**src/rtl/otp_pkg.sv**
```systemverilog
// otp_pkg: shared types and constants for the OTP macro sequencer.
//   - otp_state_e : sequencer states
//   - ERR_*       : rsp_err completion codes
//   - DEF_*       : default geometry and pin timing
//   - max4()      : helper for sizing the shared pin-timing counter
package otp_pkg;

   typedef enum logic [2:0] {
      StIdle,
      StRdSetup,
      StRdStrobe,
      StRdEval,
      StPgSetup,
      StPgPulse,
      StPgHold,
      StDone
   } otp_state_e;

   localparam logic [1:0] ERR_OK      = 2'b00;
   localparam logic [1:0] ERR_VERIFY  = 2'b01;
   localparam logic [1:0] ERR_ILLEGAL = 2'b10;

   localparam int unsigned DEF_ADDR_W    = 7;
   localparam int unsigned DEF_DATA_W    = 8;
   localparam int unsigned DEF_T_SETUP   = 2;
   localparam int unsigned DEF_T_RD      = 4;
   localparam int unsigned DEF_T_PGM     = 200;
   localparam int unsigned DEF_T_HOLD    = 2;
   localparam int unsigned DEF_MAX_RETRY = 3;

   function automatic int unsigned max4(input int unsigned a, input int unsigned b,
                                        input int unsigned c, input int unsigned d);
      int unsigned m;
      m = a;
      if (b > m) m = b;
      if (c > m) m = c;
      if (d > m) m = d;
      return m;
   endfunction

endpackage

```
**src/rtl/otp_timer.sv**
```systemverilog
// otp_timer: loadable down-counter with a zero flag.
//   clk_i      : clock
//   rst_i      : synchronous active-high reset (clears count)
//   load_i     : load load_val_i this cycle (wins over counting)
//   load_val_i : value to load
//   zero_o     : count is zero
module otp_timer #(
   parameter int unsigned WIDTH = 8
) (
   input  logic             clk_i,
   input  logic             rst_i,
   input  logic             load_i,
   input  logic [WIDTH-1:0] load_val_i,
   output logic             zero_o
);

   logic [WIDTH-1:0] cnt_d, cnt_q;

   always_comb begin
      cnt_d = cnt_q;
      if (load_i) begin
         cnt_d = load_val_i;
      end else if (cnt_q != '0) begin
         cnt_d = cnt_q - 1'b1;
      end
   end

   always_ff @(posedge clk_i) begin
      if (rst_i) begin
         cnt_q <= '0;
      end else begin
         cnt_q <= cnt_d;
      end
   end

   assign zero_o = (cnt_q == '0);

endmodule

```
**src/rtl/otp_ctrl.sv**
```systemverilog
// otp_ctrl: command/response sequencer for a one-time-programmable macro.
//   Reads strobe PRD and capture PDOB. Writes pre-read the word, refuse 1->0 changes,
//   then program the missing bits with PWE pulses, verifying after each pulse
//   and retrying up to MAX_RETRY pulses.
//   clk, rst (sync, active-high)
//   cmd_valid/cmd_ready/cmd_write/cmd_addr/cmd_wdata/cmd_tm : command port
//   rsp_valid/rsp_rdata/rsp_err                             : completion port
//   otp_pa/otp_pdin/otp_prd/otp_pprog/otp_pwe/otp_ptm       : macro pins (registered)
//   otp_pdob                                                : macro read data
module otp_ctrl
   import otp_pkg::*;
#(
   parameter int unsigned ADDR_W    = DEF_ADDR_W,
   parameter int unsigned DATA_W    = DEF_DATA_W,
   parameter int unsigned T_SETUP   = DEF_T_SETUP,
   parameter int unsigned T_RD      = DEF_T_RD,
   parameter int unsigned T_PGM     = DEF_T_PGM,
   parameter int unsigned T_HOLD    = DEF_T_HOLD,
   parameter int unsigned MAX_RETRY = DEF_MAX_RETRY
) (
   input  logic              clk,
   input  logic              rst,
   input  logic              cmd_valid,
   output logic              cmd_ready,
   input  logic              cmd_write,
   input  logic [ADDR_W-1:0] cmd_addr,
   input  logic [DATA_W-1:0] cmd_wdata,
   input  logic [1:0]        cmd_tm,
   output logic              rsp_valid,
   output logic [DATA_W-1:0] rsp_rdata,
   output logic [1:0]        rsp_err,
   output logic [ADDR_W-1:0] otp_pa,
   output logic [DATA_W-1:0] otp_pdin,
   output logic              otp_prd,
   output logic              otp_pprog,
   output logic              otp_pwe,
   output logic [1:0]        otp_ptm,
   input  logic [DATA_W-1:0] otp_pdob
);

   localparam int unsigned TMR_W   = $clog2(max4(T_PGM, T_RD, T_SETUP, T_HOLD) + 1);
   localparam int unsigned PULSE_W = $clog2(MAX_RETRY + 1);

   localparam logic [TMR_W-1:0]   LD_SETUP = TMR_W'(T_SETUP - 1);
   localparam logic [TMR_W-1:0]   LD_RD    = TMR_W'(T_RD - 1);
   localparam logic [TMR_W-1:0]   LD_PGM   = TMR_W'(T_PGM - 1);
   localparam logic [TMR_W-1:0]   LD_HOLD  = TMR_W'(T_HOLD - 1);
   localparam logic [PULSE_W-1:0] PULSE_MAX = PULSE_W'(MAX_RETRY);

   if (T_SETUP == 0 || T_RD == 0 || T_PGM == 0 || T_HOLD == 0 || MAX_RETRY == 0 ||
       ADDR_W == 0 || DATA_W == 0) begin : g_bad_param
      $error("otp_ctrl: timing, retry and width parameters must be non-zero");
   end

   otp_state_e state_d, state_q;

   logic [ADDR_W-1:0]  addr_d, addr_q;
   logic [DATA_W-1:0]  wdata_d, wdata_q;
   logic [1:0]         tm_d, tm_q;
   logic               write_d, write_q;
   logic [DATA_W-1:0]  cur_d, cur_q;
   logic [DATA_W-1:0]  mask_d, mask_q;
   logic [PULSE_W-1:0] pulses_d, pulses_q;

   logic              cmd_ready_d, cmd_ready_q;
   logic              rsp_valid_d, rsp_valid_q;
   logic [DATA_W-1:0] rsp_rdata_d, rsp_rdata_q;
   logic [1:0]        rsp_err_d, rsp_err_q;
   logic [ADDR_W-1:0] pa_d, pa_q;
   logic [DATA_W-1:0] pdin_d, pdin_q;
   logic              prd_d, prd_q;
   logic              pprog_d, pprog_q;
   logic              pwe_d, pwe_q;
   logic [1:0]        ptm_d, ptm_q;

   logic             tmr_load;
   logic [TMR_W-1:0] tmr_load_val;
   logic             tmr_zero;

   otp_timer #(
      .WIDTH(TMR_W)
   ) u_timer (
      .clk_i      (clk),
      .rst_i      (rst),
      .load_i     (tmr_load),
      .load_val_i (tmr_load_val),
      .zero_o     (tmr_zero)
   );

   always_comb begin
      state_d   = state_q;
      addr_d    = addr_q;
      wdata_d   = wdata_q;
      tm_d      = tm_q;
      write_d   = write_q;
      cur_d     = cur_q;
      mask_d    = mask_q;
      pulses_d  = pulses_q;
      rsp_err_d = rsp_err_q;

      unique case (state_q)
         StIdle: begin
            if (cmd_valid && cmd_ready_q) begin
               state_d  = StRdSetup;
               addr_d   = cmd_addr;
               wdata_d  = cmd_wdata;
               tm_d     = cmd_tm;
               write_d  = cmd_write;
               pulses_d = '0;
            end
         end
         StRdSetup: if (tmr_zero) state_d = StRdStrobe;
         StRdStrobe: begin
            if (tmr_zero) begin
               state_d = StRdEval;
               cur_d   = otp_pdob;
            end
         end
         StRdEval: begin
            state_d = StDone;
            if (!write_q || cur_q == wdata_q) begin
               rsp_err_d = ERR_OK;
            end else if ((cur_q & ~wdata_q) != '0) begin
               // A cleared bit before any pulse is a bad request; after one it is a loss.
               rsp_err_d = (pulses_q == '0) ? ERR_ILLEGAL : ERR_VERIFY;
            end else if (pulses_q < PULSE_MAX) begin
               state_d = StPgSetup;
               mask_d  = wdata_q & ~cur_q;
            end else begin
               rsp_err_d = ERR_VERIFY;
            end
         end
         StPgSetup: begin
            if (tmr_zero) begin
               state_d  = StPgPulse;
               pulses_d = pulses_q + 1'b1;
            end
         end
         StPgPulse: if (tmr_zero) state_d = StPgHold;
         StPgHold:  if (tmr_zero) state_d = StRdSetup;
         StDone:    state_d = StIdle;
         default:   state_d = StIdle;
      endcase

      // Timer is reloaded with the dwell of the state being entered.
      tmr_load = (state_d != state_q);
      unique case (state_d)
         StRdSetup, StPgSetup: tmr_load_val = LD_SETUP;
         StRdStrobe:           tmr_load_val = LD_RD;
         StPgPulse:            tmr_load_val = LD_PGM;
         StPgHold:             tmr_load_val = LD_HOLD;
         default:              tmr_load_val = '0;
      endcase

      // Pins are decoded from the next state so they are registered alongside it.
      cmd_ready_d = (state_d == StIdle);
      rsp_valid_d = (state_d == StDone);
      rsp_rdata_d = (state_d == StDone) ? cur_q : rsp_rdata_q;
      prd_d       = (state_d == StRdStrobe);
      pwe_d       = (state_d == StPgPulse);
      pprog_d     = (state_d inside {StPgSetup, StPgPulse, StPgHold});
      pa_d        = (state_d == StIdle) ? '0 : addr_d;
      pdin_d      = pprog_d ? mask_d : '0;
      ptm_d       = (state_d == StIdle) ? 2'b00 : tm_d;
   end

   always_ff @(posedge clk) begin
      if (rst) begin
         state_q     <= StIdle;
         addr_q      <= '0;
         wdata_q     <= '0;
         tm_q        <= '0;
         write_q     <= 1'b0;
         cur_q       <= '0;
         mask_q      <= '0;
         pulses_q    <= '0;
         cmd_ready_q <= 1'b0;
         rsp_valid_q <= 1'b0;
         rsp_rdata_q <= '0;
         rsp_err_q   <= ERR_OK;
         pa_q        <= '0;
         pdin_q      <= '0;
         prd_q       <= 1'b0;
         pprog_q     <= 1'b0;
         pwe_q       <= 1'b0;
         ptm_q       <= '0;
      end else begin
         state_q     <= state_d;
         addr_q      <= addr_d;
         wdata_q     <= wdata_d;
         tm_q        <= tm_d;
         write_q     <= write_d;
         cur_q       <= cur_d;
         mask_q      <= mask_d;
         pulses_q    <= pulses_d;
         cmd_ready_q <= cmd_ready_d;
         rsp_valid_q <= rsp_valid_d;
         rsp_rdata_q <= rsp_rdata_d;
         rsp_err_q   <= rsp_err_d;
         pa_q        <= pa_d;
         pdin_q      <= pdin_d;
         prd_q       <= prd_d;
         pprog_q     <= pprog_d;
         pwe_q       <= pwe_d;
         ptm_q       <= ptm_d;
      end
   end

   assign cmd_ready = cmd_ready_q;
   assign rsp_valid = rsp_valid_q;
   assign rsp_rdata = rsp_rdata_q;
   assign rsp_err   = rsp_err_q;
   assign otp_pa    = pa_q;
   assign otp_pdin  = pdin_q;
   assign otp_prd   = prd_q;
   assign otp_pprog = pprog_q;
   assign otp_pwe   = pwe_q;
   assign otp_ptm   = ptm_q;

endmodule

```
**config.mk**
```make
export PLATFORM = ihp-sg13g2
export DESIGN_NAME = otp_ctrl
export DESIGN_NICKNAME = d
export VERILOG_FILES = /design/src/rtl/otp_pkg.sv /design/src/rtl/otp_timer.sv /design/src/rtl/otp_ctrl.sv
export SDC_FILE = /design/constraint.sdc
export NUM_CORES = 1
export LEC_CHECK = 0
export BUFFER_PORTS_ARGS = -buffer_cell sg13g2_buf_2
export CORE_MARGIN = 25
export CORE_UTILIZATION = 55
export DETAILED_ROUTE_END_ITERATION = 10
export PLACE_DENSITY = 0.86
export SLEW_MARGIN = 10
export SYNTH_ARGS = -nofsm -noshare
export SYNTH_HDL_FRONTEND = slang
export SYNTH_SLANG_ARGS = --single-unit
```
**constraint.sdc**
```tcl
create_clock -name clk -period 1.6 [get_ports clk]
set_clock_uncertainty 0.05 [all_clocks]
set_input_delay 0.32 -clock clk [delete_from_list [all_inputs] [get_ports clk]]
set_output_delay 0.32 -clock clk [all_outputs]
set_load 0.02 [all_outputs]
```
# Word-level counts from Yosys, hierarchy flattened
# Index checks and enable logic that the tools add are counted.
# W data, S select, Z words.
# totals
ff_bits	79
input_bits	29
output_inout_bits	32
elab_cells	92
# op_classes
add_sub_neg	2
magnitude_cmp	1
n_eq_ne	18
muxes	28
bitwise_logic	5
reduce_logical	19
# op_table
operator	n
$mux W8	6
$eq A3 B3 Y1 const B	8
$pmux W3 S8	1
$pmux W8 S3	1
$mux W2	11
$mux W3	6
$and A8 B8 Y8	2
$not A8 Y8	2
$reduce_bool A8 Y1	2
$mux W7	2
$eq A3 B2 Y1 const B	3
$eq A8 B8 Y1	1
$logic_not A8 Y1	1
$sub A8 B1 Y8 const B	1
$eq A3 B1 Y1 const B	2
$logic_not A3 Y1	2
$reduce_and A2 Y1	3
$ne A2 B2 Y1 const B	2
$pmux W2 S2	1
$reduce_bool A2 Y1	2
$reduce_or A2 Y1	2
$ne A3 B3 Y1	1
$ne A3 B3 Y1 const B	1
$reduce_and A3 Y1	1
9 further kinds	9

# Logic depth before layout (Yosys ltp)
# Gate-level depths: netlist of the first run.
# depth
ltp_word	10
depth_mapped	8
depth_no_buf	5

# Cells and area by module
# Synthesis of the first run repeated with hierarchy kept, for this count alone.
# unflattened
cells_unflattened	397
hier_area_um2	6731.0
# by_module_without_submodules
module	n_inst	cells_each	area_per_inst_um2	seq_area_each_um2
otp_ctrl	1	346	5920.1	3478.2
otp_timer	1	51	810.9	391.9

# Worst setup path after synthesis of the first run
# No wires, ideal clock.
# synth_path
path_kind	reg-to-reg
from	register wdata_q[4]
to	register rsp_err_q[1], in the netlist rsp_err[1]
setup_time_ps	122
t_arrival_ps	1022
required_time_ps	1428
path_slack_ps	406
stages_incl_launch_ff	7
n_path_buf	1
synth_period_minus_slack_ps	1194
path_cell_list	dfrbpq_1 > nor2b_1 > nor4_1 > a221oi_1 > buf_2 > a21o_2 > mux2_1
# synth_between
elab_chain_len	5
elab_cells_between_ends	9
classes_between	2 x eq/ne; 2 x mux; 2 x bitwise; 3 x reduce/logical
# synth_rtl
item	line_no	source
from (decl)	otp_ctrl.sv:58	logic [DATA_W-1:0] wdata_d, wdata_q;
from (signal assigned)	otp_ctrl.sv:190	wdata_q <= wdata_d;
$not A8 Y8	otp_ctrl.sv:123	end else if ((cur_q & ~wdata_q) != '0) begin
$and A8 B8 Y8	otp_ctrl.sv:123	
$reduce_bool A8 Y1	otp_ctrl.sv:123	
$ne A3 B3 Y1 (no source line) / $mux W2 (equally long branches)	--	
$reduce_and A2 Y1 (no source line) / $mux W2 (equally long branches)	--	
to (signal assigned)	otp_ctrl.sv:199	rsp_err_q <= rsp_err_d;
to (decl)	otp_ctrl.sv:68	logic [1:0] rsp_err_d, rsp_err_q;
# Parallel ways exist; a longest one is shown, timed or not.
# A chain may end at the register's enable or synchronous reset.

# Final worst setup path of the first run
# layout_path
from	register wdata_q[6]
to	register pdin_q[2], in the netlist otp_pdin[2]
# layout_between
elab_chain_len	10
elab_cells_between_ends	17
classes_between	4 x eq/ne; 6 x mux; 3 x bitwise; 4 x reduce/logical
# layout_rtl
item	line_no	source
$not A8 Y8	otp_ctrl.sv:123	
$and A8 B8 Y8	otp_ctrl.sv:123	
$reduce_bool A8 Y1	otp_ctrl.sv:123	
$mux W2	otp_ctrl.sv:123	
$mux W2	otp_ctrl.sv:121	if (!write_q || cur_q == wdata_q) begin
$pmux W3 S8	otp_ctrl.sv:101	unique case (state_q)
$eq A3 B3 Y1	otp_ctrl.sv:161	pprog_d = (state_d inside {StPgSetup, StPgPulse, StPgHold});
$reduce_bool A3 Y1	otp_ctrl.sv:161	
$not A1 Y1 (no source line)	--	
$reduce_or A2 Y1 (no source line)	--	
to (signal assigned)	otp_ctrl.sv:201	pdin_q <= pdin_d;
to (decl)	otp_ctrl.sv:70	logic [DATA_W-1:0] pdin_d, pdin_q;
# Parallel ways exist; a longest one is shown, timed or not.

==> results of run 1 <==
-- through the flow --
stage | setup slack, ns | cell area, um^2 | util | total power, uW | hold slack (ns)
after global placement | 0.175 | 7940 | 0.656 | 4040 | 0.241
after floorplan | 0.406 | 7360 | - | 3850 | 0.231
after detailed placement | 0.0824 | 7950 | 0.657 | 4060 | 0.246
after global routing | 0.0491 | 8360 | 0.691 | 5540 | 0.0747
after CTS | 0.0527 | 8350 | 0.690 | 5310 | 0.0842
final | 0.128 | 8360 | 0.691 | 5300 | 0.0994
-- worst paths after layout --
kind                                    from     endpoint  slack (ns)  cells past startpoint
worst max-delay path              wdata_q[6]  otp_pdin[2]        0.13                      6
worst min-delay path            cmd_wdata[7]   wdata_q[7]         0.1                      3
worst max register to register    wdata_q[6]  otp_pdin[2]        0.13                      6
worst min register to register     addr_q[2]    addr_q[2]        0.26                      2
-- final cells by class --
class                           instances  area (um^2)  area share
Clock buffer                           17          392      0.0469
Tie cell                               79          573      0.0686
Sequential cell                        79         3870       0.463
Clock inverter                          1         5.44    0.000651
Timing Repair Buffer                   99          833      0.0996
Inverter                                4         23.6     0.00282
Multi-Input combinational cell        264         2670       0.319
-- layer usage --
metal / wire length (um) / part of all wire / up-vias / global-route usage
Metal5: 0 / 0 / - / 0
Metal3: 4980 / 0.40 / 66 / 0.0995
Metal2: 7330 / 0.58 / 1390 / 0.183
Metal1: - / - / 1623 / -
Metal4: 260 / 0.021 / 0 / 0
-- logic make-up (layout without fill, tap and decap cells) --
logic type | count (synthesis) | after routing | share of synthesized area
simple gates | 167 | 167 | 0.223
other cells | 1 | 79 | 0.00107
flops | 79 | 79 | 0.570
xor+xnor | 4 | 4 | 0.00855
mux | 18 | 18 | 0.0481
buf+inv | 29 | 121 | 0.0369
compound gates | 75 | 75 | 0.112
-- flip-flops by register name, indices dropped and copies added, names as in the netlist, 7 cells and up --
register,flops
wdata_q,8
addr_q,7
cur_q,8
u_timer.cnt_q,8
rsp_rdata,8
otp_pdin,8
otp_pa,7
mask_q,8
-- cells in the final DEF (no fill, tap or decap), types with 9 or more instances in the layout --
| cell type | count |
|---|---|
| and2_1 | 9 |
| mux2_1 | 18 |
| o21ai_1 | 19 |
| buf_8 | 16 |
| a221oi_1 | 10 |
| nand3_1 | 15 |
| nand2b_1 | 10 |
| nor2_1 | 14 |
| nor2b_1 | 36 |
| dfrbpq_1 | 79 |
| a21oi_1 | 37 |
| buf_1 | 36 |
| buf_2 | 63 |
| tiehi | 79 |
| nand2_1 | 44 |
-- worst max-delay path, stage by stage (launching register included) --
cell and delay (ns):
dfrbpq_1 0.19, nor2b_1 0.18, nor4_1 0.10, a221oi_1 0.23, buf_1 0.23, nand3_1 0.17, a221oi_1 0.17
-- power groups by stage --
| stage | Combinational [uW] | Clock (uW) | Sequential, uW |
|---|---|---|---|
| finish | 1010 | 1240 | 3040 |
| global route | 1120 | 1360 | 3060 |
| CTS | 1000 | 1270 | 3040 |
| detailed placement | 996 | 0 | 3070 |
| global placement | 977 | 0 | 3060 |
| floorplan | 795 | 0 | 3050 |
==> flow_metrics.env, run 1 <==
export IMPL_place_inst=523
export IMPL_rows=29
export IMPL_cts_resized=0
export IMPL_insertion_delay_ns=0.34
export IMPL_grt_first_pass_wirelength_um=19900
export IMPL_clk_pin_slew_ns=0.03
export IMPL_initial_utilization=0.561
export IMPL_die_y_um=161
export IMPL_yosysWarnings=1
export IMPL_remaining_drc_errors=0
export IMPL_cp_end_kind="flop"
export IMPL_finalCritPeriodShare=0.920
export IMPL_nFillCells=570
export IMPL_coreArea_um2=12100
export IMPL_seq_power_share=0.574
export IMPL_syn2layout_area_growth_pct=23.1
export IMPL_p_comb_frac=0.191
export IMPL_p_int_uw=4110
export IMPL_yosys_area_top_type="dfrbpq_1"
export IMPL_cts_max_path_buffers=2
export IMPL_rsz0062_at_grt="no"
export IMPL_fin_nets=573
export IMPL_cts_tree="done"
export IMPL_grt_pass1_vias=3095
export IMPL_synth_avg_cell_area_um2=18.2
export IMPL_synth_ff_type="dfrbpq_1"
export IMPL_drv_fanout=1
export IMPL_yosys_area_top_type_share=0.570
export IMPL_via_per_inst=5.67
export IMPL_synthMostInstantiatedCell="dfrbpq_1"
export IMPL_cts_root_buf="buf_4"
export IMPL_synth_cells=373
export IMPL_cp_required_ns=1.73
export IMPL_critPathLaunchType="flop"
export IMPL_fin_crit_ns=1.47
export IMPL_numCtsBuffers=17
export IMPL_htreeDepth=4
export IMPL_wl_per_cell_um=23.2
export IMPL_io_pins=61
export IMPL_routabilityCongestion=0.513
export IMPL_io_buffers=60
export IMPL_power_switching_share=0.224
export IMPL_max_slew_margin=0.882
export IMPL_switchingPower_uw=1190
export IMPL_finalSetupViolCount=0
export IMPL_clkPwrFrac=0.235
export IMPL_violations="fanout limit"
export IMPL_synthTopCellsByArea="dfrbpq_1, a21oi_1, mux2_1"
export IMPL_status="complete, but fails checks"
export IMPL_setup_tns_final_ns=0
export IMPL_yosys_register_bits=79
export IMPL_antennaDiodeCount=0
export IMPL_path_class="reg -> reg"
export IMPL_dieWidth_um=161
export IMPL_grt_max_degree=17
export IMPL_ant_nets=0
export IMPL_first_iter_violations=157
export IMPL_dieArea_um2=26000
export IMPL_stdcell_count=543
export IMPL_drt_wl_total_um=12600
export IMPL_cts_sinks=79
export IMPL_critPathMaxFanout=8
export IMPL_peakVddDrop_mv=7.15
export IMPL_finalHoldViolCount=0
export IMPL_maxSlewViolCount=0
export IMPL_arrival_ns=1.61
export IMPL_leakage_uw=0.277
export IMPL_cap_violations=0
export IMPL_well_tap_count=0
export IMPL_syn_area_um2=6790
export IMPL_post_cts_setup_buffer_count=0
export IMPL_drive_above_1_share=0.168
export IMPL_fmaxAchievable_mhz=679
export IMPL_grt_antenna_before_repair=0
export IMPL_dr_pass1_iters=4
export IMPL_grt_ovfl_total=0
export IMPL_grt_usage=0.0681
export IMPL_netlist_top_cells_count="dfrbpq_1, nand2_1, a21oi_1"
export IMPL_ys_seq_area_frac=0.570
export IMPL_dp_hpwl_um=10100
export IMPL_hp_class="in -> reg"
export IMPL_hold_buffers=0
export IMPL_yosysUniqueCellTypes=34
export IMPL_worst_pin_slew_ns=0.296
export IMPL_power_per_cell_area_nw_per_um2=633
export IMPL_vias=3079
No activity file was read; power rests on OpenSTA's default activity.
==> run 2: changes to the inputs <==
- CTS_BUF_LIST: unset -> sg13g2_buf_4 sg13g2_buf_8
- SLEW_MARGIN: 10 -> unset
- SYNTH_HIERARCHICAL: unset -> 1
==> flow_metrics.env, run 2 <==
export IMPL_yosysWarnings=4
export IMPL_finalHoldViolCount=0
export IMPL_htreeDepth=4
export IMPL_wl_metal2_um=7220
export IMPL_top_layer="Metal5"
export IMPL_well_tap_count=0
export IMPL_pre_cts_slack_ns=0.0865
export IMPL_critPathMaxFanout=3
export IMPL_via_per_inst=5.58
export IMPL_io_buffers=60
export IMPL_drt_wl_total_um=12700
export IMPL_hp_class="in -> reg"
export IMPL_synth_avg_cell_area_um2=17.0
export IMPL_remaining_drc_errors=0
export IMPL_finalWorstSetupSlack_ns=0.0550
export IMPL_insertion_delay_ns=0.33
export IMPL_leakage_uw=0.245
export IMPL_cp_required_ns=1.72
export IMPL_grt_pass1_vias=3218
export IMPL_yosys_area_top_type_share=0.575
export IMPL_grt_ovfl_total=0
export IMPL_initial_utilization=0.579
export IMPL_path_class="reg -> reg"
export IMPL_max_slew_margin=0.871
export IMPL_synth_cells=397
export IMPL_ys_seq_area_frac=0.575
export IMPL_synth_ff_type="dfrbpq_1"
export IMPL_yosys_area_top_type="dfrbpq_1"
export IMPL_dieWidth_um=161
export IMPL_coreArea_um2=11600
export IMPL_cts_sinks=79
export IMPL_utilization=0.719
export IMPL_antennaDiodeCount=0
export IMPL_hold_buffers=0
export IMPL_ant_nets=0
export IMPL_wl_per_cell_um=22.0
export IMPL_synthTopCellsByArea="dfrbpq_1, a21oi_1, nand2_1"
export IMPL_syn2layout_area_growth_pct=24.3
export IMPL_finalSetupViolCount=0
export IMPL_netlist_top_cells_count="dfrbpq_1, nand2_1, a21oi_1"
export IMPL_worst_pin_slew_ns=0.323
export IMPL_vias=3221
export IMPL_grt_antenna_before_repair=0
export IMPL_cp_end_kind="flop"
export IMPL_drive_above_1_share=0.170
export IMPL_layout_commonest_cell="tiehi"
export IMPL_cts_root_buf="buf_4"
export IMPL_violations="fanout limit"
export IMPL_arrival_ns=1.67
export IMPL_yosys_register_bits=79
export IMPL_grt_usage=0.0676
export IMPL_routed_wl_metal4_um=499
export IMPL_dpl_instance_area_um2=7860
export IMPL_layout_common_cells="tiehi, dfrbpq_1, nand2_1"
export IMPL_routabilityCongestion=0.516
export IMPL_grt_first_pass_wirelength_um=20100
export IMPL_dieArea_um2=25800
export IMPL_cts_max_path_buffers=2
export IMPL_cap_violations=0
export IMPL_yosysUniqueCellTypes=34
export IMPL_fin_crit_ns=1.54
export IMPL_fmaxAchievable_mhz=647
export IMPL_die_y_um=161
export IMPL_synthMostInstantiatedCell="dfrbpq_1"
export IMPL_peakVddDrop_mv=6.38
export IMPL_dr_pass1_iters=4
export IMPL_numCtsBuffers=17
export IMPL_finalCritPeriodShare=0.966
export IMPL_setup_tns_final_ns=0
export IMPL_clk_pin_slew_ns=0.03
export IMPL_fin_area_um2=8370
export IMPL_dr_wl_metal3_um=4970
export IMPL_maxSlewViolCount=0
export IMPL_dp_hpwl_um=9970
export IMPL_status="complete, but fails checks"
export IMPL_syn_area_um2=6730
export IMPL_p_total_uw=5660
export IMPL_fin_nets=607
export IMPL_power_per_cell_area_nw_per_um2=676
export IMPL_drv_fanout=1
export IMPL_cts_tree="done"
export IMPL_io_pins=61
export IMPL_rows=28
export IMPL_first_iter_violations=214
export IMPL_critPathLaunchType="flop"
export IMPL_nFillCells=554
export IMPL_grt_max_degree=17
-- run 2: cell count changes in the layout (fill, tap and decap cells not counted), moves of 9 or more --
cell / previous run / this run
a21oi_1: 37 / 63
buf_1: 36 / 47
inv_1: 4 / 13
mux2_1: 18 / 2
nand2_1: 44 / 75
nor2b_1: 36 / 7
-- run 2: final cells by class --
class / instances / area, um^2 / share of cell area
Sequential cell: 79 / 3870 / 0.463
Multi-Input combinational cell: 272 / 2490 / 0.297
Timing Repair Buffer: 111 / 927 / 0.111
Tie cell: 82 / 595 / 0.0711
Clock buffer: 17 / 392 / 0.0468
Inverter: 15 / 90.7 / 0.0108
Clock inverter: 1 / 5.44 / 0.000650
-- run 2: final timing paths --
kind | from | to | slack (ns) | cells after the start
setup / recovery | u_timer/cnt_q[5] | u_timer/cnt_q[6] | 0.06 | 12
hold / removal | otp_pdob[4] | cur_q[4] | 0.11 | 3
setup reg to reg | u_timer/cnt_q[5] | u_timer/cnt_q[6] | 0.06 | 12
hold reg to reg | mask_q[0] | mask_q[0] | 0.25 | 2
-- run 2: stage by stage --
stage          hold WS [ns]  instances
6_report              0.115        577
5_1_grt              0.0840        577
2_1_floorplan         0.228        476
3_3_place_gp          0.234        546
3_5_place_dp          0.238        546
4_1_cts              0.0992        564
-- run 2: worst max-delay path, cell delays in order (launching register included) --
cell      delay (ns)
dfrbpq_1        0.19
nor4_2          0.19
buf_1           0.12
buf_1           0.08
buf_1           0.06
buf_1           0.06
buf_1           0.07
buf_1           0.07
buf_1           0.06
buf_1           0.07
buf_1           0.08
nand4_1         0.10
a221oi_1        0.19
-- run 2: logic make-up after synthesis --
logic type	after synthesis	share of synthesized area
and+or+nand+nor	170	0.216
buffers and inverters	43	0.0542
muxes	3	0.00836
DFF	79	0.575
xor gates and xnor gates	7	0.0151
other	3	0.00323
AOI/OAI and AO/OA	92	0.129
-- run 2: what timing repair did --
item,4_1_cts,5_1_grt
gates resized for setup,0,4
setup endpoints to repair,0,22
setup buffers,0,13
-- run 2: power breakdown --
group	switching, uW	internal (uW)
logic	793	544
registers	107	2990
clock network	478	753
total	1380	4280
-- run 2: routing by layer --
layer   vias to the layer above  global-route usage
Metal5                        -                   0
Metal3                       95              0.0956
Metal2                     1451               0.184
Metal4                        2             0.00104
Metal1                     1673                   -
==> run 3: changes to the inputs <==
- CORE_UTILIZATION: 55 -> 58
- HOLD_SLACK_MARGIN: unset -> 0.02
- PLACE_DENSITY: 0.86 -> 0.9
==> flow_metrics.env, run 3 (synthesized netlist as in run 2, its figures left out) <==
export IMPL_status="complete, but fails checks"
export IMPL_violations="fanout limit"
export IMPL_finalWorstSetupSlack_ns=0.0989
export IMPL_pre_cts_slack_ns=0.0461
export IMPL_slowest_stage="dfrbpq_1"
export IMPL_first_iter_violations=214
export IMPL_slowest_delay_ns=0.20
export IMPL_routed_wl_metal4_um=471
export IMPL_rows=28
export IMPL_min_path_cells=3
export IMPL_syn2layout_area_growth_pct=23.0
export IMPL_grt_pass1_vias=3134
export IMPL_path_buf_inv=3
export IMPL_finalSetupViolCount=0
export IMPL_cts_tree="done"
export IMPL_antennaDiodeCount=0
export IMPL_max_slew_margin=0.893
export IMPL_cts_root_buf="buf_4"
export IMPL_drt_wl_total_um=12100
export IMPL_crit_top_cell="nor2_1"
export IMPL_maxSlewViolCount=0
export IMPL_fin_crit_ns=1.50
export IMPL_clk_pin_slew_ns=0.03
export IMPL_fmaxAchievable_mhz=666
export IMPL_crit_reg2reg_launch="u_timer/cnt_q[4]"
export IMPL_dr_pass1_iters=4
export IMPL_layout_common_cells="dfrbpq_1, tiehi, nand2_1"
export IMPL_wl_metal2_um=6730
export IMPL_power_per_cell_area_nw_per_um2=674
export IMPL_path_class="reg -> reg"
export IMPL_dr_wl_metal3_um=4910
export IMPL_leakage_uw=0.236
export IMPL_grt_usage=0.0705
export IMPL_arrival_ns=1.67
export IMPL_peakVddDrop_mv=9.74
export IMPL_io_buffers=60
export IMPL_htreeDepth=4
export IMPL_dieWidth_um=158
export IMPL_holdCritStartpoint="otp_pdob[5]"
export IMPL_grt_ovfl_total=0
export IMPL_finalHoldViolCount=0
export IMPL_cts_max_path_buffers=2
export IMPL_critPathLaunchType="flop"
export IMPL_ant_nets=0
export IMPL_hp_class="in -> reg"
export IMPL_hold_end="cur_q[5]"
export IMPL_reg2reg_depth=11
export IMPL_cpLargestDelayFamily="simple AND/OR/NAND/NOR gates"
export IMPL_grt_first_pass_wirelength_um=19400
export IMPL_die_y_um=158
export IMPL_initial_utilization=0.594
export IMPL_vias=3121
export IMPL_grt_antenna_before_repair=0
export IMPL_worst_pin_slew_ns=0.269
export IMPL_drive_above_1_share=0.173
export IMPL_coreArea_um2=11300
export IMPL_cap_violations=0
export IMPL_io_pins=61
export IMPL_dieArea_um2=24900
export IMPL_well_tap_count=0
export IMPL_insertion_delay_ns=0.34
export IMPL_cp_end_kind="flop"
export IMPL_cp_required_ns=1.77
export IMPL_critPathMaxFanout=7
export IMPL_rsz0062_at_grt="no"
export IMPL_setup_tns_final_ns=0
export IMPL_finalCritPeriodShare=0.938
export IMPL_dp_hpwl_um=9620
export IMPL_routabilityCongestion=0.497
export IMPL_remaining_drc_errors=0
export IMPL_fin_nets=595
export IMPL_wl_per_cell_um=21.4
export IMPL_numCtsBuffers=17
export IMPL_r2r_setup_slack_ns=0.1
export IMPL_cts_sinks=79
export IMPL_drv_fanout=1
export IMPL_grt_max_degree=17
export IMPL_r2r_end="u_timer/cnt_q[1]"
export IMPL_via_per_inst=5.52
export IMPL_cp_cell_sequence="nor4_2 > nand3_1 > inv_1 > inv_1 > a22oi_1 > nor2_1 > a21oi_2 > buf_1 > nor2_1 > a22oi_1 > nor2_1"
export IMPL_hold_buffers=0
run 3: how the worst max path moves through the flow:
stage                      from                to  slack [ns]  cells past startpoint
2_1_floorplan  u_timer/cnt_q[3]  u_timer/cnt_q[6]        0.02                     11
3_3_place_gp   u_timer/cnt_q[3]  u_timer/cnt_q[6]        0.12                      8
3_5_place_dp   u_timer/cnt_q[3]  u_timer/cnt_q[6]        0.05                      8
4_1_cts        u_timer/cnt_q[3]  u_timer/cnt_q[6]       0.004                      8
5_1_grt        u_timer/cnt_q[5]  u_timer/cnt_q[1]       0.005                     11
6_report       u_timer/cnt_q[4]  u_timer/cnt_q[1]         0.1                     11
run 3: metal layers:
metal	GRT usage	share of wire	vias up
Metal5	0	0	-
Metal4	0	0.039	0
Metal3	0.100	0.41	97
Metal2	0.193	0.56	1373
Metal1	-	-	1651
run 3: area by class of cell:
class / count / area [um^2]
flip-flops and latches: 79 / 3870
fillers: 502 / 3050
multi-input cells: 272 / 2490
repair buffers: 99 / 836
tie cells: 82 / 595
clock buffers: 17 / 392
inverters: 15 / 90.7
clock inverters: 1 / 5.44
run 3: worst reg2reg max path: stages (launching register included):
cell and delay, ns:
dfrbpq_1 0.20, nor4_2 0.18, nand3_1 0.15, inv_1 0.07, inv_1 0.09, a22oi_1 0.12, nor2_1 0.07, a21oi_2 0.14
buf_1 0.14, nor2_1 0.05, a22oi_1 0.07, nor2_1 0.05
run 3: what timing repair did:
item | 4_1_cts | 5_1_grt
gates resized for setup | 0 | 3
setup buffers | 0 | 2
hold endpoints to repair | 0 | 0
setup endpoints to repair | 0 | 13
run 3: report_power, final:
group | internal (uW) | switching (uW)
sequential | 2980 | 115
combinational | 479 | 755
clock | 755 | 488
total | 4220 | 1360
run 3: metrics by stage:
| stage | cell area [um^2] | hold slack, ns | utilization | power (uW) | instances |
|---|---|---|---|---|---|
| finish | 8280 | 0.101 | 0.731 | 5580 | 565 |
| global placement | 7850 | 0.232 | 0.693 | 4230 | 545 |
| floorplan | 7310 | 0.228 | - | 3990 | 476 |
| global route | 8280 | 0.0782 | 0.731 | 5840 | 565 |
| CTS | 8250 | 0.0926 | 0.728 | 5560 | 563 |
| detailed placement | 7850 | 0.237 | 0.693 | 4310 | 545 |
